--- src/rtl/neuron_buffer_swap_ctrl.sv ---
// neuron_buffer_swap_ctrl: layer sequencer for the N1/N2 ping-pong neuron buffers
// Ports:
//   clk, reset             system clock, synchronous active-high reset
//   start, inLen, outLen   layer kick-off pulse and per-layer read/write lengths (latched on start)
//   readStall              conv-side back-pressure on the read stream
//   poolValid              pool unit offers one output word this cycle
//   readBufferSelect       0: N1 read / N2 written; 1: N2 read / N1 written
//   readBuffAddress/readEn    read-side address and strobe
//   writeBuffAddress/writeEn  write-side address and strobe
//   busy, layerDone        sequencer activity and end-of-layer pulse
//   overflow               sticky: pool word arrived after outLen words were already written
module neuron_buffer_swap_ctrl #(
    parameter int A  = 7,
    parameter int CW = A + 1
) (
    input  logic          clk,
    input  logic          reset,
    input  logic          start,
    input  logic [CW-1:0] inLen,
    input  logic [CW-1:0] outLen,
    input  logic          readStall,
    input  logic          poolValid,
    output logic          readBufferSelect,
    output logic [A-1:0]  readBuffAddress,
    output logic          readEn,
    output logic [A-1:0]  writeBuffAddress,
    output logic          writeEn,
    output logic          busy,
    output logic          layerDone,
    output logic          overflow
);
    typedef enum logic [1:0] {IDLE, READ, DRAIN, SWAP} state_t;
    localparam logic [CW-1:0] ONE = CW'(1);
    state_t        state, state_nxt;
    logic [CW-1:0] rd_cnt, wr_cnt, in_len, out_len;
    logic          pool_in, accept;
    assign accept           = (state == IDLE) && start;
    // pool words are only meaningful while the layer is streaming
    assign pool_in          = poolValid && ((state == READ) || (state == DRAIN));
    assign readEn           = (state == READ) && !readStall;
    assign writeEn          = pool_in && (wr_cnt < out_len);
    assign busy             = state != IDLE;
    assign layerDone        = state == SWAP;
    // counters are CW bits wide so a full 2^A-word layer reaches 2^A without wrapping
    assign readBuffAddress  = rd_cnt[A-1:0];
    assign writeBuffAddress = wr_cnt[A-1:0];
    always_comb begin
        state_nxt = state;
        case (state)
            IDLE:  state_nxt = !start ? IDLE : (inLen != '0) ? READ : DRAIN;
            READ:  state_nxt = (readEn && (rd_cnt + ONE == in_len)) ? DRAIN : READ;
            DRAIN: state_nxt = (wr_cnt == out_len) ? SWAP : DRAIN;
            SWAP:  state_nxt = IDLE;
            default: state_nxt = IDLE;
        endcase
    end
    always_ff @(posedge clk) begin
        if (reset) begin
            state            <= IDLE;
            readBufferSelect <= 1'b0;
            rd_cnt           <= '0;
            wr_cnt           <= '0;
            in_len           <= '0;
            out_len          <= '0;
            overflow         <= 1'b0;
        end else begin
            state <= state_nxt;
            if (accept) begin
                in_len   <= inLen;
                out_len  <= outLen;
                rd_cnt   <= '0;
                wr_cnt   <= '0;
                overflow <= 1'b0;
            end else begin
                if (readEn) rd_cnt <= rd_cnt + ONE;
                if (writeEn) wr_cnt <= wr_cnt + ONE;
                if (pool_in && (wr_cnt == out_len)) overflow <= 1'b1;
            end
            if (state == SWAP) readBufferSelect <= !readBufferSelect;
        end
    end
endmodule

--- config.mk ---
export PLATFORM = asap7
export DESIGN_NAME = neuron_buffer_swap_ctrl
export DESIGN_NICKNAME = d
export VERILOG_FILES = /design/src/rtl/neuron_buffer_swap_ctrl.sv
export SDC_FILE = /design/constraint.sdc
export NUM_CORES = 1
export LEC_CHECK = 0
export BUFFER_PORTS_ARGS = -buffer_cell BUFx2_ASAP7_75t_R
export CAP_MARGIN = 20
export CORE_MARGIN = 1.5
export CORE_UTILIZATION = 51
export CORNER = BC
export CTS_CLUSTER_DIAMETER = 25
export CTS_CLUSTER_SIZE = 28
export DETAILED_ROUTE_END_ITERATION = 10
export GPL_TIMING_DRIVEN = 0
export PLACE_DENSITY_LB_ADDON = 0.15
export SYNTH_ARGS = -nofsm -noshare
export SYNTH_HDL_FRONTEND = slang
export SYNTH_SLANG_ARGS = --single-unit
--- constraint.sdc ---
# times in ps, capacitances in fF
create_clock -name clk -period 230 [get_ports clk]
set_clock_uncertainty 15 [all_clocks]
set_input_delay 0 -clock clk [delete_from_list [all_inputs] [get_ports clk]]
set_output_delay 0 -clock clk [all_outputs]
set_load 5 [all_outputs]
--- asap7_excerpts/config.mk ---
# Some lines of asap7/config.mk
# The design's config.mk overrides what is set with ?=.
export DONT_USE_CELLS          = *x1p*_ASAP7* *xp*_ASAP7*
export DONT_USE_CELLS          += SDF* ICG*
export IO_PLACER_H             ?= M4
export IO_PLACER_V             ?= M5
export PLACE_DENSITY ?= 0.60
export MIN_ROUTING_LAYER       ?= M2
export MIN_CLK_ROUTING_LAYER   ?= M4
export MAX_ROUTING_LAYER       ?= M7
--- asap7_excerpts/tech.lef ---
# Some lines of asap7/lef/asap7_tech_1x_201209.lef
LAYER M1
  TYPE ROUTING ;
  DIRECTION VERTICAL ;
  PITCH 0.036 ;
  WIDTH 0.018 ;
END M1
LAYER M2
  TYPE ROUTING ;
  DIRECTION HORIZONTAL ;
  WIDTH 0.018 ;
  PITCH 0.045 0.036 ;
END M2
LAYER M3
  TYPE ROUTING ;
  DIRECTION VERTICAL ;
  PITCH 0.036 ;
  WIDTH 0.018 ;
END M3
LAYER M4
  TYPE ROUTING ;
  DIRECTION HORIZONTAL ;
  PITCH 0.048 ;
  WIDTH 0.024 ;
END M4
LAYER M5
  TYPE ROUTING ;
  DIRECTION VERTICAL ;
  PITCH 0.048 ;
  WIDTH 0.024 ;
END M5
LAYER M6
  TYPE ROUTING ;
  DIRECTION HORIZONTAL ;
  PITCH 0.064 ;
  WIDTH 0.032 ;
END M6
LAYER M7
  TYPE ROUTING ;
  DIRECTION VERTICAL ;
  PITCH 0.064 ;
  WIDTH 0.032 ;
  TYPE ROUTING ;
  DIRECTION VERTICAL ;
END M7
# Some lines of asap7/lef/asap7sc7p5t_28_R_1x_220121a.lef
SITE asap7sc7p5t
  CLASS CORE ;
  SIZE 0.054 BY 0.270 ;
END asap7sc7p5t
--- asap7_excerpts/setRC.tcl ---
# Some lines of asap7/setRC.tcl
# kohm/um and fF/um, for estimates until the routed wires are extracted.
set_layer_rc -layer M2 -resistance 4.62311E-02 -capacitance 1.84542E-01
set_layer_rc -layer M3 -resistance 3.63251E-02 -capacitance 1.53955E-01
set_layer_rc -layer M4 -resistance 2.03083E-02 -capacitance 1.89434E-01
set_layer_rc -layer M5 -resistance 1.93005E-02 -capacitance 1.71593E-01
set_layer_rc -layer M6 -resistance 1.18619E-02 -capacitance 1.76146E-01
set_layer_rc -layer M7 -resistance 1.25311E-02 -capacitance 1.47030E-01
set_wire_rc -signal -resistance 3.23151E-02 -capacitance 1.73323E-01
set_wire_rc -clock -resistance 5.13971E-02 -capacitance 1.44549E-01
--- asap7_excerpts/cells.lib ---
/* Excerpt of the cell library that the flow read, with its values unchanged. Cells: for some kinds
   of gate, the type with the most total area after synthesis of the first run. It also covers part
   of the worst setup path after layout of the first run. Some of that path's arcs have their delay
   table, in full. Where several tables fit an arc's edges, the slowest sets its delay; tables that
   set no delay on this path are left out. Further tables are examples, with their first few index
   points only. All files have the units and conditions of the first. Other cells, attributes and
   tables are omitted. */
/* asap7/lib/NLDM/asap7sc7p5t_AO_RVT_FF_nldm_211120.lib.gz */
library (asap7sc7p5t_AO_RVT_FF_nldm_211120) {
  delay_model : table_lookup;
  capacitive_load_unit (1,ff);
  leakage_power_unit : "1pW";
  time_unit : "1ps";
  voltage_unit : "1V";
  nom_temperature : 0;
  nom_voltage : 0.77;
  operating_conditions (PVT_0P77V_0C) {
    process : 1;
    temperature : 0;
    voltage : 0.77;
  }
  lu_table_template (delay_template_7x7_x1) {
    variable_1 : input_net_transition;
    variable_2 : total_output_net_capacitance;
  }
  cell (AOI221x1_ASAP7_75t_R) {
    area : 0.20412;
    pin (Y) {
      direction : output;
      function : "(!A1 * !B1 * !C) + (!A1 * !B2 * !C) + (!A2 * !B1 * !C) + (!A2 * !B2 * !C)";
      timing () {
        related_pin : "B1";
        timing_sense : negative_unate;
        timing_type : combinational;
        when : "(A1 * !A2 * B2 * !C)";
        cell_rise (delay_template_7x7_x1) {
          index_1 ("5, 10, 20, 40, 80, 160, 320");
          index_2 ("0.72, 1.44, 2.88, 5.76, 11.52, 23.04, 46.08");
          values ( \
            "9.53619, 12.3311, 17.825, 28.721, 50.4364, 93.8183, 180.602", \
            "10.6883, 13.521, 19.0376, 29.9566, 51.6873, 95.074, 181.852", \
            "12.5354, 15.7344, 21.3825, 32.3449, 54.0567, 97.5493, 184.264", \
            "15.1221, 18.9348, 25.5166, 37.1436, 58.953, 102.34, 189.198", \
            "18.5465, 23.4652, 31.52, 45.2194, 68.6079, 112.186, 198.767", \
            "22.8264, 29.086, 39.6452, 56.8655, 84.7131, 131.614, 218.529", \
            "28.2303, 36.4586, 50.1215, 72.3185, 107.282, 162.604, 256.908" \
          );
        }
      }
    }
    pin (A1) {
      direction : input;
      capacitance : 0.975663;
    }
    pin (A2) {
      direction : input;
      capacitance : 0.929709;
    }
    pin (B1) {
      direction : input;
      capacitance : 0.978058;
    }
    pin (B2) {
      direction : input;
      capacitance : 0.937198;
    }
    pin (C) {
      direction : input;
      capacitance : 0.953341;
    }
  }
}
/* asap7/lib/NLDM/asap7sc7p5t_INVBUF_RVT_FF_nldm_220122.lib.gz */
library (asap7sc7p5t_INVBUF_RVT_FF_nldm_211120) {
  cell (BUFx2_ASAP7_75t_R) {
    area : 0.0729;
    leakage_power () {
      value : 86.9786;
    }
    pin (Y) {
      direction : output;
      function : "A";
    }
    pin (A) {
      direction : input;
      capacitance : 0.577042;
    }
  }
}
/* asap7/lib/NLDM/asap7sc7p5t_OA_RVT_FF_nldm_211120.lib.gz */
library (asap7sc7p5t_OA_RVT_FF_nldm_211120) {
  power_lut_template (power_template_7x7_x1) {
    variable_1 : input_transition_time;
    variable_2 : total_output_net_capacitance;
  }
  cell (OA211x2_ASAP7_75t_R) {
    area : 0.11664;
    leakage_power () {
      value : 109.87;
    }
    pin (Y) {
      direction : output;
      function : "(A1 * B * C) + (A2 * B * C)";
      internal_power () {
        related_pin : "C";
        when : "(!A1 * A2 * B)";
        rise_power (power_template_7x7_x1) {
          index_1 ("5, 10, 20");
          index_2 ("1.44, 2.88");
          values ( \
            "0.241871, 0.248194", \
            "0.239628, 0.245737", \
            "0.236844, 0.242005" \
          );
        }
      }
    }
    pin (A1) {
      direction : input;
      capacitance : 0.541166;
    }
    pin (A2) {
      direction : input;
      capacitance : 0.570419;
    }
    pin (B) {
      direction : input;
      capacitance : 0.437017;
    }
    pin (C) {
      direction : input;
      capacitance : 0.447261;
    }
  }
}
/* asap7/lib/NLDM/asap7sc7p5t_SIMPLE_RVT_FF_nldm_211120.lib.gz */
library (asap7sc7p5t_SIMPLE_RVT_FF_nldm_250407) {
  lu_table_template (delay_template_7x7) {
    variable_1 : input_net_transition;
    variable_2 : total_output_net_capacitance;
  }
  cell (NAND2x1_ASAP7_75t_R) {
    area : 0.08748;
    cell_leakage_power : 73.0228;
    leakage_power () {
      value : 73.0228;
    }
    pin (Y) {
      direction : output;
      function : "(!A) + (!B)";
    }
    pin (A) {
      direction : input;
      capacitance : 1.07898;
    }
    pin (B) {
      direction : input;
      capacitance : 1.08055;
    }
  }
  cell (XNOR2x1_ASAP7_75t_R) {
    area : 0.17496;
    pin (Y) {
      direction : output;
      function : "(A * B) + (!A * !B)";
      timing () {
        related_pin : "B";
        timing_sense : positive_unate;
        timing_type : combinational;
        when : "A";
        cell_fall (delay_template_7x7) {
          index_1 ("5, 10, 20, 40, 80, 160, 320");
          index_2 ("0.72, 1.44, 2.88, 5.76, 11.52, 23.04, 46.08");
          values ( \
            "12.7984, 14.541, 17.7088, 23.6464, 35.2547, 58.2376, 104.11", \
            "14.4769, 16.2106, 19.374, 25.3237, 36.9455, 59.9355, 105.808", \
            "17.4439, 19.1772, 22.3421, 28.3124, 39.9252, 62.9411, 108.824", \
            "21.6984, 23.4853, 26.6843, 32.6886, 44.311, 67.3414, 113.256", \
            "27.6138, 29.4802, 32.7527, 38.7506, 50.395, 73.4259, 119.31", \
            "35.854, 37.8868, 41.3263, 47.4095, 58.9865, 81.9792, 127.911", \
            "47.7367, 50.0179, 53.7534, 59.998, 71.5407, 94.4728, 140.307" \
          );
        }
      }
    }
    pin (A) {
      direction : input;
      capacitance : 1.68122;
    }
    pin (B) {
      direction : input;
      capacitance : 1.69924;
    }
  }
  cell (XNOR2x2_ASAP7_75t_R) {
    area : 0.16038;
    cell_leakage_power : 154.365;
    leakage_power () {
      value : 154.365;
    }
    pin (Y) {
      direction : output;
      function : "(A * B) + (!A * !B)";
    }
    pin (A) {
      direction : input;
      capacitance : 1.08224;
    }
    pin (B) {
      direction : input;
      capacitance : 1.01434;
    }
  }
}
/* asap7/lib/NLDM/asap7sc7p5t_SEQ_RVT_FF_nldm_220123.lib */
library (asap7sc7p5t_SEQ_RVT_FF_nldm_220123) {
  power_lut_template (passive_power_template_7x1) {
    variable_1 : input_transition_time;
  }
  cell (DFFHQNx1_ASAP7_75t_R) {
    area : 0.2916;
    leakage_power () {
      value : 150.698;
    }
    pin (QN) {
      direction : output;
      function : "IQN";
    }
    pin (CLK) {
      direction : input;
      capacitance : 0.52201;
      internal_power () {
        when : "(!D * !QN)";
        fall_power (passive_power_template_7x1) {
          index_1 ("5, 10, 20");
          values ( \
            "0.729938, 0.724046, 0.718802" \
          );
        }
      }
    }
    pin (D) {
      direction : input;
      capacitance : 0.62135;
    }
    ff (IQN,IQNN) {
      clocked_on : "CLK";
      next_state : "!D";
    }
  }
}
# Use of the excerpt's cells after synthesis of the first run
[synth_cells_by_type]
columns = ["cell_type", "n", "total_area_um2"]
rows = [
  ["DFFHQNx1", 36, 10.498],
  ["OA211x2", 20, 2.333],
  ["NAND2x1", 26, 2.274],
  ["XNOR2x2", 14, 2.245],
  ["BUFx2", 22, 1.604],
  ["XNOR2x1", 3, 0.525],
  ["AOI221x1", 1, 0.204],
  ["types not in the excerpt (26)", 112, 10.337],
  ["total", 234, 30.020],
]

# Slew, load and delay along the final worst setup path of the first run
# Extracted parasitics: loads include the wires, and delays are computed at the effective capacitance, not at the whole load.
[layout_path_start]
path_type = "register -> output"
launch_clk_at_ps = 38.0
[layout_path_arcs]
columns = ["cell_type", "pins", "edge_in_out", "input_wire_delay_ps", "input_transition_ps", "fanout", "load_cap_fF", "arc_delay_ps", "t_out_ps"]
rows = [
  ["DFFHQNx2", "CLK to QN", "rise to fall", 0.0, 24.3, 2, 2.51, 48.0, 86.0],
  ["XNOR2x1", "B to Y", "fall to fall", 0.3, 19.8, 1, 0.56, 17.0, 103.2],
  ["OA211x2", "C to Y", "fall to fall", 0.0, 9.3, 2, 1.59, 28.7, 132.0],
  ["OA211x2", "C to Y", "fall to fall", 0.1, 11.5, 2, 1.85, 29.9, 162.0],
  ["AOI221x1", "B1 to Y", "fall to rise", 0.1, 12.2, 2, 2.21, 16.9, 179.0],
  ["BUFx6f", "A to Y", "rise to rise", 0.2, 26.6, 5, 4.77, 17.5, 196.7],
  ["BUFx6f", "A to Y", "rise to rise", 0.4, 8.9, 1, 5.19, 13.5, 210.6],
]
[layout_path_end]
arrival_time_ps = 211.2
required_time_ps = 215.0
setup_slack_ps = 3.8

==> qor.csv, run 1 <==
stage,metric,value,unit
cells_and_area,final_layout_size_suffix_gt1_share,60.66,%
clock_tree,cts_sinks,36,
cells_and_area,num_antenna_cells,0,
job,max_cap_violations,0,
setup_path,startpoint_type,flop,
grt,grt_overflow,0,
sta,rsz0062_at_grt,yes,
sta,relSlewSlack,85.78,%
sta,min_period,226.2,ps
floorplanning,die_w,10.67,µm
floorplanning,die_h,10.67,µm
synthesis,async_flop_share,0,%
setup_path,path_buf_inv,2,
placement,dp_hpwl,423.2,µm
placement,numPortBuffers,40,
grt,gr-usage-all-layers,6.698,%
drt,antenna_left,0,
synthesis,synthTopCellsByArea,"DFFHQNx1, OA211x2, NAND2x1",
synthesis,syn_nets,255,
clock_tree,clk_path_buf_depth,2,
floorplanning,ios,41,
drt,wl_m2,247,µm
floorplanning,die-area,113.9,µm²
clock_tree,clk_pin_slew,25,ps
drt,via_count,2478,
outcome,status,finished clean,
pwr,ir_worst_vdd,0.003280,V
synthesis,synth-seq-area-share,34.97,%
min_path,holdCritPathClass,input port to flop,
setup_path,slowest_stage,DFFHQNx2,
synthesis,ys_warn_count,1,
pwr,leakagePower,29.35,nW
synthesis,synth_top_cell_area_share,34.97,%
placement,gp_congestion,0.5166,
synthesis,synth-seq-cells,36,
synthesis,synth_flop_cell,DFFHQNx1,
cells_and_area,areaGrowthSynthToFinish,39.44,%
setup_path,path_delay_family,compound AO/OA/AOI/OAI gates,
clock_tree,cts_tree,done,
drt,route.detailed.drc,0,
drt,top_layer,M5,
setup_path,max_stage_delay,48,ps
setup_path,cp_max_fo,5,
drt,route.m4.wl,65,µm
cells_and_area,final_area,41.86,µm²
synthesis,syn_inst,234,
sta,worstMarginPinSlew,45.49,ps
pwr,total_power,556.6,µW
floorplanning,initial_core_util,54.08,%
sta,setup_violations,0,
floorplanning,rows,27,
clock_tree,clock_latency,38,ps
drt,wl_per_cell,1.476,µm
sta,max_freq,4420,MHz
drt,viasPerCell,5.900,
floorplanning,core_area,55.51,µm²
clock_tree,cts_buffers,5,
grt,grt_pass1_wl,989,µm
drt,drt_pass1_iterations,4,
synthesis,synth_cell_types,33,
drt,drtIter0Drc,46,
sta,fin_crit_sh,98.36,%
sta,report.final.slew_viol_count,0,
grt,grt_pass1_vias,2321,
drt,wl_m3,290,µm
setup_path,worstPathCellList,XNOR2x1 -> OA211x2 -> OA211x2 -> AOI221x1 -> BUFx6f -> BUFx6f,
setup_path,arrival,211,ps
cells_and_area,final_cell_mix,"BUFx2, DFFHQNx1, NAND2x1, INVx1, BUFx3",
cells_and_area,final_common_cell,BUFx2,
setup_path,worstPathRequired,215,ps
cells_and_area,layout.nets,386,
drt,routed_wl,620,µm
synthesis,yosysTopAreaCell,DFFHQNx1,
synthesis,syn_area,30.02,µm²
placement,placed_area,34.57,µm²
grt,grt_max_degree,11,
clock_tree,root_buffer,BUFx2,
sta,hold_viol_final,0,
setup_path,crit_type,flop to output port,
pwr,power.density,13300,nW/µm²
setup_path,cp-end-kind,output port,
clock_tree,htree_levels,2,
synthesis,syn_avg_cell_area,0.1283,µm²
flip-flops by register name (all words and copies together), names as in the netlist:
register	count
state	2
readBufferSelect	1
overflow	1
wr_cnt	8
out_len	8
rd_cnt	8
in_len	8
Yosys cell counts (2+ instances only):
cell and n:
AND2x2 8, AND3x1 16, AO21x1 10, AO22x1 4
AOI21x1 2, BUFx2 22, BUFx3 3, DFFHQNx1 36
INVx1 25, NAND2x1 26, NOR2x1 4, OA211x2 20
OA21x2 2, OAI21x1 2, OR2x2 3, OR3x1 8
OR4x1 5, OR5x1 2, XNOR2x1 3, XNOR2x2 14
XOR2x2 7
cell type report:
type | count | area (µm²)
multi-input cells | 145 | 16.24
fillers | 296 | 13.65
flip-flops and latches | 36 | 10.54
repair buffers | 125 | 9.564
plain buffers | 26 | 2.143
well taps | 54 | 1.575
inverters | 26 | 1.166
clock buffers | 8 | 0.6269
worst reg2reg max path, delay by kind of cell (launching register included):
kind	cells	stage delay, ps
AOI/OAI and AO/OA	4	90
xor gates and xnor gates	1	17
buffers and inverters	2	33
DFF	1	48
and+or+nand+nor	1	17
logic make-up after synthesis:
| kind of cell | share of synthesized area (%) |
|---|---|
| simple gates | 22.88 |
| flops | 34.97 |
| compound gates | 18.26 |
| buf+inv | 10.93 |
| xor+xnor | 12.97 |
power breakdown:
part	internal, mW	leakage, nW	total (mW)	switching, mW
sequential	0.252	6.00	0.264	0.0117
clock	0.0508	0.391	0.130	0.0793
combinational	0.0967	23.0	0.162	0.0656
total	0.400	29.4	0.557	0.157
final timing paths:
kind / from / to / slack (ps) / depth (start not counted)
setup reg to reg: out_len[6] / wr_cnt[6] / 4 / 8
hold / removal: readStall / rd_cnt[6] / 2 / 6
setup / recovery: out_len[6] / writeEn / 4 / 6
hold reg to reg: wr_cnt[7] / wr_cnt[7] / 40 / 2
timing repair:
action                                  4_1_cts  5_1_grt
endpoints found under the setup margin        7        4
hold buffers                                 58        5
pin swaps                                     0        9
gates resized for setup                       5        4
hold endpoints to repair                     28        5
setup buffers                                15        7
layer usage:
metal	GRT usage, %	vias to the layer above
M7	0	-
M6	0	0
M5	2.112	0
M4	2.616	24
M3	13.02	124
M2	14.89	1304
M1	-	1026
metrics by stage:
step / setup slack, ps / util [%] / hold WS (ps) / std cells / setup TNS (ps)
6_report: 3.765 / 75.41 / 1.850 / 420 / 0
3_5_place_dp: -10.33 / 62.28 / -4.010 / 328 / -40.34
3_3_place_gp: -10.55 / 62.28 / -4.326 / 328 / -41.15
2_1_floorplan: -1.648 / - / -20.27 / 234 / -4.896
4_1_cts: 1.267 / 73.65 / 0.05085 / 409 / 0
5_1_grt: -3.126 / 75.41 / 0.2906 / 420 / -4.452
(Power assumes the default switching activity.)
==> run 2, diff against run 1 <==
--- a/config.mk
+++ b/config.mk
@@ -7,13 +7,14 @@
 export LEC_CHECK = 0
 export BUFFER_PORTS_ARGS = -buffer_cell BUFx2_ASAP7_75t_R
 export CAP_MARGIN = 20
-export CORE_MARGIN = 1.5
+export CORE_MARGIN = 1.2
 export CORE_UTILIZATION = 51
 export CORNER = BC
 export CTS_CLUSTER_DIAMETER = 25
 export CTS_CLUSTER_SIZE = 28
 export DETAILED_ROUTE_END_ITERATION = 10
 export GPL_TIMING_DRIVEN = 0
+export HOLD_SLACK_MARGIN = 3.0
 export PLACE_DENSITY_LB_ADDON = 0.15
 export SYNTH_ARGS = -nofsm -noshare
 export SYNTH_HDL_FRONTEND = slang
==> qor.csv, run 2 (synthesis gave the netlist of run 1 again) <==
stage,metric,value,unit,change
outcome,status,finished clean,,
sta,min_period,224.7,ps,-1.529 ps
pwr,power.density,13270,nW/µm²,-0.20%
drt,drtIter0Drc,47,,+2.2%
grt,grt_pass1_wl,1033,µm,+4.4%
sta,hold_viol_final,0,,unchanged
sta,report.final.slew_viol_count,0,,unchanged
pwr,comb_power_share,29.3,%,about the same
grt,grt_overflow,0,,unchanged
cells_and_area,num_antenna_cells,0,,unchanged
cells_and_area,final_area,42.12,µm²,+0.63%
floorplanning,die_w,10.07,µm,-5.6%
cells_and_area,areaGrowthSynthToFinish,40.31,%,
clock_tree,clock_latency,39,ps,about the same
grt,grt_pass1_vias,2306,,-0.65%
floorplanning,die_h,10.07,µm,-5.6%
job,max_cap_violations,0,,unchanged
placement,numPortBuffers,40,,unchanged
pwr,leakagePower,29.00,nW,-1.2%
pwr,p_clk_share,23.4,%,about the same
drt,drt_pass1_iterations,3,,-1
drt,antenna_left,0,,unchanged
pwr,ir_worst_vdd,0.003073,V,-6.3%
drt,viasPerCell,5.870,,-0.50%
sta,fin_tns_setup,0,ps,unchanged
sta,worstMarginPinSlew,47.09,ps,+1.605 ps
drt,via_count,2489,,+0.44%
min_path,holdCritPathClass,input port to flop,,
drt,routed_wl,635,µm,+2.4%
sta,max_freq,4450,MHz,+0.68%
setup_path,cp_max_fo,4,,-1
cells_and_area,final_layout_size_suffix_gt1_share,61.35,%,+0.70 points
clock_tree,cts_buffers,5,,unchanged
setup_path,startpoint_type,flop,,
grt,busiest_layer,M2,,
placement,place_ws,-10.72,ps,-0.3837 ps
sta,worst_slack,5.294,ps,+1.529 ps
floorplanning,die-area,101.4,µm²,-11%
placement,placed_area,34.57,µm²,unchanged
grt,grt_max_degree,11,,unchanged
sta,relSlewSlack,85.28,%,-0.50 points
floorplanning,ios,41,,unchanged
clock_tree,cts_sinks,36,,unchanged
drt,wl_per_cell,1.498,µm,+1.5%
pwr,p_int,399.7,µW,about the same
grt,grtUsagem4,3.266,%,+0.65 points
setup_path,crit_type,flop to flop,,
placement,dp_hpwl,403.9,µm,-4.6%
placement,gp_congestion,0.5254,,+1.7%
clock_tree,root_buffer,BUFx2,,
setup_path,cp-end-kind,flop,,
pwr,p_sw,159.3,µW,+1.7%
floorplanning,rows,27,,unchanged
clock_tree,clk_path_buf_depth,2,,unchanged
floorplanning,core_area,55.51,µm²,unchanged
grt,use_m3,15.74,%,+2.7 points
floorplanning,initial_core_util,54.08,%,unchanged
pwr,seqPwrFrac,47.3,%,-0.2 points
drt,route.detailed.drc,0,,unchanged
pwr,p_sw_share,28.50,%,+0.35 points
setup_path,worstPathRequired,253,ps,+38 ps
setup_path,arrival,248,ps,+37 ps
clock_tree,clk_pin_slew,26,ps,about the same
cells_and_area,layout.nets,390,,+1.0%
cells_and_area,final_common_cell,BUFx2,,
sta,setup_violations,0,,unchanged
grt,use_m2,17.65,%,+2.8 points
sta,rsz0062_at_grt,no,,
grt,gr-usage-all-layers,8.011,%,+1.3 points
clock_tree,cts_tree,done,,
cells_and_area,final_cell_mix,"BUFx2, DFFHQNx1, NAND2x1, INVx1, OA211x2",,
clock_tree,htree_levels,2,,unchanged
sta,fin_crit_sh,97.70,%,-0.66 points
[run 2: path summary, 6_finish.rpt]
check	slack [ps]	from	cells past startpoint	end
min reg2reg	41	wr_cnt[7]	2	wr_cnt[7]
max	5	rd_cnt[1]	7	state[0]
min	3	readStall	6	rd_cnt[6]
max reg2reg	5	rd_cnt[1]	7	state[0]
[run 2: routing by layer]
metal	vias to the layer above	wire (µm)
M7	-	0
M6	0	0
M5	0	22
M4	23	62
M3	114	298
M2	1317	253
M1	1035	-
[run 2: per-stage QoR]
stage	utilization [%]	power, mW	hold WS, ps	instances
floorplan	-	0.3725	-20.27	234
global placement	62.28	0.3939	-4.322	328
detailed placement	62.28	0.3944	-4.666	328
CTS	75.10	0.5529	4.256	421
global route	75.89	0.5735	3.721	424
finish	75.89	0.5590	2.871	424
[run 2: power groups by stage]
| stage | logic [mW] | clock network (mW) | registers [mW] |
|---|---|---|---|
| after floorplan | 0.0993 | 0 | 0.273 |
| after CTS | 0.157 | 0.131 | 0.264 |
| after global routing | 0.171 | 0.137 | 0.265 |
| final | 0.164 | 0.131 | 0.264 |
| after detailed placement | 0.120 | 0 | 0.274 |
| after global placement | 0.120 | 0 | 0.274 |
[run 2: cell type report]
| class | count | area, µm² |
|---|---|---|
| fillers | 301 | 13.38 |
| well taps | 54 | 1.575 |
| inverters | 26 | 1.166 |
| flip-flops and latches | 36 | 10.54 |
| repair buffers | 130 | 9.842 |
| clock buffers | 8 | 0.6269 |
| multi-input cells | 145 | 16.37 |
| plain buffers | 25 | 1.997 |
[run 2: worst max-delay path, stage by stage (launching register included)]
cell and delay (ps):
DFFHQNx1 41, BUFx6f 16, OR5x1 39, BUFx6f 18
OR3x1 19, OA211x2 27, OR3x1 25, AO32x1 24
[run 2: repair_timing]
action / 4_1_cts / 5_1_grt
hold endpoints to repair: 28 / 0
hold buffers: 74 / 0
endpoints found under the setup margin: 6 / 10
setup buffers: 11 / 5
cloned: 0 / 0
resized for setup: 4 / 6
pin swaps: 0 / 8
==> run 3, diff against run 2 <==
--- a/config.mk
+++ b/config.mk
@@ -5,10 +5,11 @@
 export SDC_FILE = /design/constraint.sdc
 export NUM_CORES = 1
 export LEC_CHECK = 0
+export ABC_AREA = 1
 export BUFFER_PORTS_ARGS = -buffer_cell BUFx2_ASAP7_75t_R
 export CAP_MARGIN = 20
 export CORE_MARGIN = 1.2
-export CORE_UTILIZATION = 51
+export CORE_UTILIZATION = 52
 export CORNER = BC
 export CTS_CLUSTER_DIAMETER = 25
 export CTS_CLUSTER_SIZE = 28
==> qor.csv, run 3 <==
stage,metric,value,unit,change
synthesis,syn_area,34.96,µm²,+16%
grt,grt_pass1_vias,2694,,+17%
setup_path,cp-startpoint,state[0],,
clock_tree,clock_latency,38,ps,about the same
placement,numPortBuffers,39,,-2.5%
synthesis,synth-seq-cells,36,,unchanged
drt,route.detailed.drc,0,,unchanged
grt,use_m2,18.27,%,+0.62 points
pwr,total_power,573.0,µW,+2.5%
floorplanning,die_h,10.60,µm,+5.2%
cells_and_area,final_cell_mix,"BUFx2, INVx1, DFFHQNx1, OA21x2, NAND2x1",,
synthesis,synth_xor_area_share,9.174,%,-3.8 points
clock_tree,cts_buffers,5,,unchanged
floorplanning,die-area,112.3,µm²,+11%
min_path,hp-start,outLen[1],,
synthesis,syn_avg_cell_area,0.1214,µm²,-5.4%
synthesis,synth_flop_cell,DFFHQNx1,,
placement,dp_hpwl,490.5,µm,+21%
clock_tree,root_buffer,BUFx2,,
setup_path,rrSetupSlack,10,ps,+5 ps
floorplanning,initial_core_util,54.76,%,+0.68 points
cells_and_area,final_layout_size_suffix_gt1_share,57.25,%,-4.1 points
sta,min_period,220.8,ps,-3.882 ps
synthesis,yosys.area_share.simple,22.81,%,-0.065 points
floorplanning,ios,41,,unchanged
setup_path,arrival,206,ps,-42 ps
sta,max_freq,4528,MHz,+1.8%
synthesis,syn_nets,309,,+21%
clock_tree,htree_levels,2,,unchanged
setup_path,startpoint_type,flop,,
synthesis,yosysMostFrequentCell,INVx1,,
cells_and_area,final_common_cell,BUFx2,,
synthesis,synth_cell_types,26,,-21%
drt,drtIter0Drc,30,,-36%
floorplanning,core_area,63.85,µm²,+15%
grt,busiest_layer,M2,,
cells_and_area,num_antenna_cells,0,,unchanged
pwr,ir_worst_vdd,0.003461,V,+13%
outcome,status,finished clean,,
setup_path,worstSetupEndpoint,writeEn,,
drt,wl_per_cell,1.492,µm,-0.41%
setup_path,worstPathRequired,215,ps,-38 ps
clock_tree,clk_pin_slew,25,ps,about the same
setup_path,rr_endpoint,state[0],,
placement,place_ws,-7.885,ps,+2.831 ps
synthesis,synth_top_cell_area_share,30.03,%,-4.9 points
placement,gp_congestion,0.5335,,+1.5%
grt,grt_pass1_wl,1178,µm,+14%
job,max_cap_violations,0,,unchanged
synthesis,ys_top_cells_by_count,"INVx1, DFFHQNx1, OA21x2",,
drt,routed_wl,704,µm,+11%
placement,placed_area,39.61,µm²,+15%
synthesis,synthAdderAreaFrac,1.126,%,+1.1 points
floorplanning,die_w,10.60,µm,+5.2%
pwr,leakagePower,30.05,nW,+3.6%
sta,relSlewSlack,79.43,%,-5.8 points
synthesis,synth-seq-area-share,30.03,%,-4.9 points
sta,hold_slack,6.122,ps,+3.251 ps
setup_path,cp-end-kind,output port,,
synthesis,ys_warn_count,1,,unchanged
min_path,holdCritPathClass,input port to flop,,
sta,worst_slack,9.176,ps,+3.882 ps
sta,setup_violations,0,,unchanged
sta,fin_crit_sh,96.01,%,-1.7 points
synthesis,synth_compound_area_share,25.81,%,+7.6 points
synthesis,async_flop_share,0,%,unchanged
setup_path,r2r-start,rd_cnt[0],,
cells_and_area,final_area,46.54,µm²,+10%
synthesis,syn_inst,288,,+23%
grt,grtUsagem4,2.237,%,-1.0 points
drt,via_count,2730,,+9.7%
setup_path,cp_max_fo,4,,unchanged
cells_and_area,areaGrowthSynthToFinish,33.11,%,
cells_and_area,layout.nets,434,,+11%
sta,rsz0062_at_grt,no,,
setup_path,crit_type,flop to output port,,
synthesis,synth_comb_area_leader,compound AO/OA/AOI/OAI gates,,
pwr,power.density,12310,nW/µm²,-7.2%
grt,grt_overflow,0,,unchanged
sta,report.final.slew_viol_count,0,,unchanged
drt,drt_pass1_iterations,3,,unchanged
grt,gr-usage-all-layers,8.191,%,+0.18 points
clock_tree,cts_tree,done,,
sta,hold_viol_final,0,,unchanged
setup_path,reg2regPathDepth,9,,+2
clock_tree,clk_path_buf_depth,2,,unchanged
drt,antenna_left,0,,unchanged
clock_tree,cts_sinks,36,,unchanged
grt,use_m3,16.49,%,+0.75 points
sta,worstMarginPinSlew,65.81,ps,+18.72 ps
grt,grt_max_degree,11,,unchanged
synthesis,synthTopCellsByArea,"DFFHQNx1, OA21x2, NAND2x1",,
synthesis,yosysTopAreaCell,DFFHQNx1,,
drt,viasPerCell,5.784,,-1.5%
floorplanning,rows,29,,+7.4%
run 3: changes by cell type after synthesis, moves of 4 or more:
cell	previous run	this run
AND3x1	16	5
AO22x1	4	0
AOI21x1	2	20
INVx1	25	43
NOR2x1	4	19
NOR3x1	0	5
OA211x2	20	5
OA21x2	2	31
OAI21x1	2	20
OR3x1	8	0
XNOR2x2	14	5
XOR2x2	7	15
run 3: worst min path at each step:
stage                 end  depth (start not counted)
6_report       out_len[1]                          6
5_1_grt        out_len[1]                          6
4_1_cts        out_len[6]                          6
3_5_place_dp   out_len[4]                          2
3_3_place_gp   out_len[0]                          2
2_1_floorplan   in_len[2]                          1
run 3: logic make-up after synthesis:
family | Yosys count
AO/OA/AOI/OAI | 83
AND/OR/NAND/NOR | 77
buffers and inverters | 69
flip-flops | 36
XOR/XNOR | 20
adder cells (fa/ha/maj) | 3
run 3: layout make-up:
class	instances	area [µm²]
Tap cell	58	1.691
Sequential cell	36	10.56
Fill cell	370	17.31
Inverter	45	2.085
Timing Repair Buffer	118	8.733
Clock buffer	8	0.6269
Multi-Input combinational cell	183	21.02
Buffer	24	1.823
run 3: repair_timing:
action / CTS / global route
endpoints found under the hold margin: 21 / 0
gates resized for setup: 0 / 10
hold buffers: 73 / 0
setup buffers: 3 / 3
setup endpoints to repair: 2 / 11
pin swaps: 1 / 2
run 3: worst max-delay path: stages (launching register included):
cell      delay [ps]
DFFHQNx2          53
AND2x4            20
INVx2              6
AND3x1            21
NAND2x1            8
AO21x1            18
BUFx6f            14
NOR2x2             9
BUFx4f            17
run 3: per-layer routing:
| metal | vias up | routed length, µm | part of all wire (%) |
|---|---|---|---|
| M5 | 0 | 30 | 4.3 |
| M2 | 1437 | 279 | 40 |
| M4 | 24 | 61 | 8.7 |
| M3 | 116 | 333 | 47 |
| M1 | 1153 | - | - |
| M7 | - | 0 | 0 |
| M6 | 0 | 0 | 0 |
run 3: through the flow:
step	instances	TNS, ps	utilization (%)
after floorplan	288	0	-
after global placement	385	-7.021	62.05
after global routing	472	0	72.89
final	472	0	72.89
after CTS	469	0	71.77
after detailed placement	385	-11.15	62.05
run 3: power by group:
| group | total (mW) | switching (mW) | internal [mW] | leakage, nW |
|---|---|---|---|---|
| combinational | 0.179 | 0.0865 | 0.0925 | 23.6 |
| sequential | 0.263 | 0.0117 | 0.251 | 6.04 |
| clock | 0.131 | 0.0800 | 0.0508 | 0.391 |
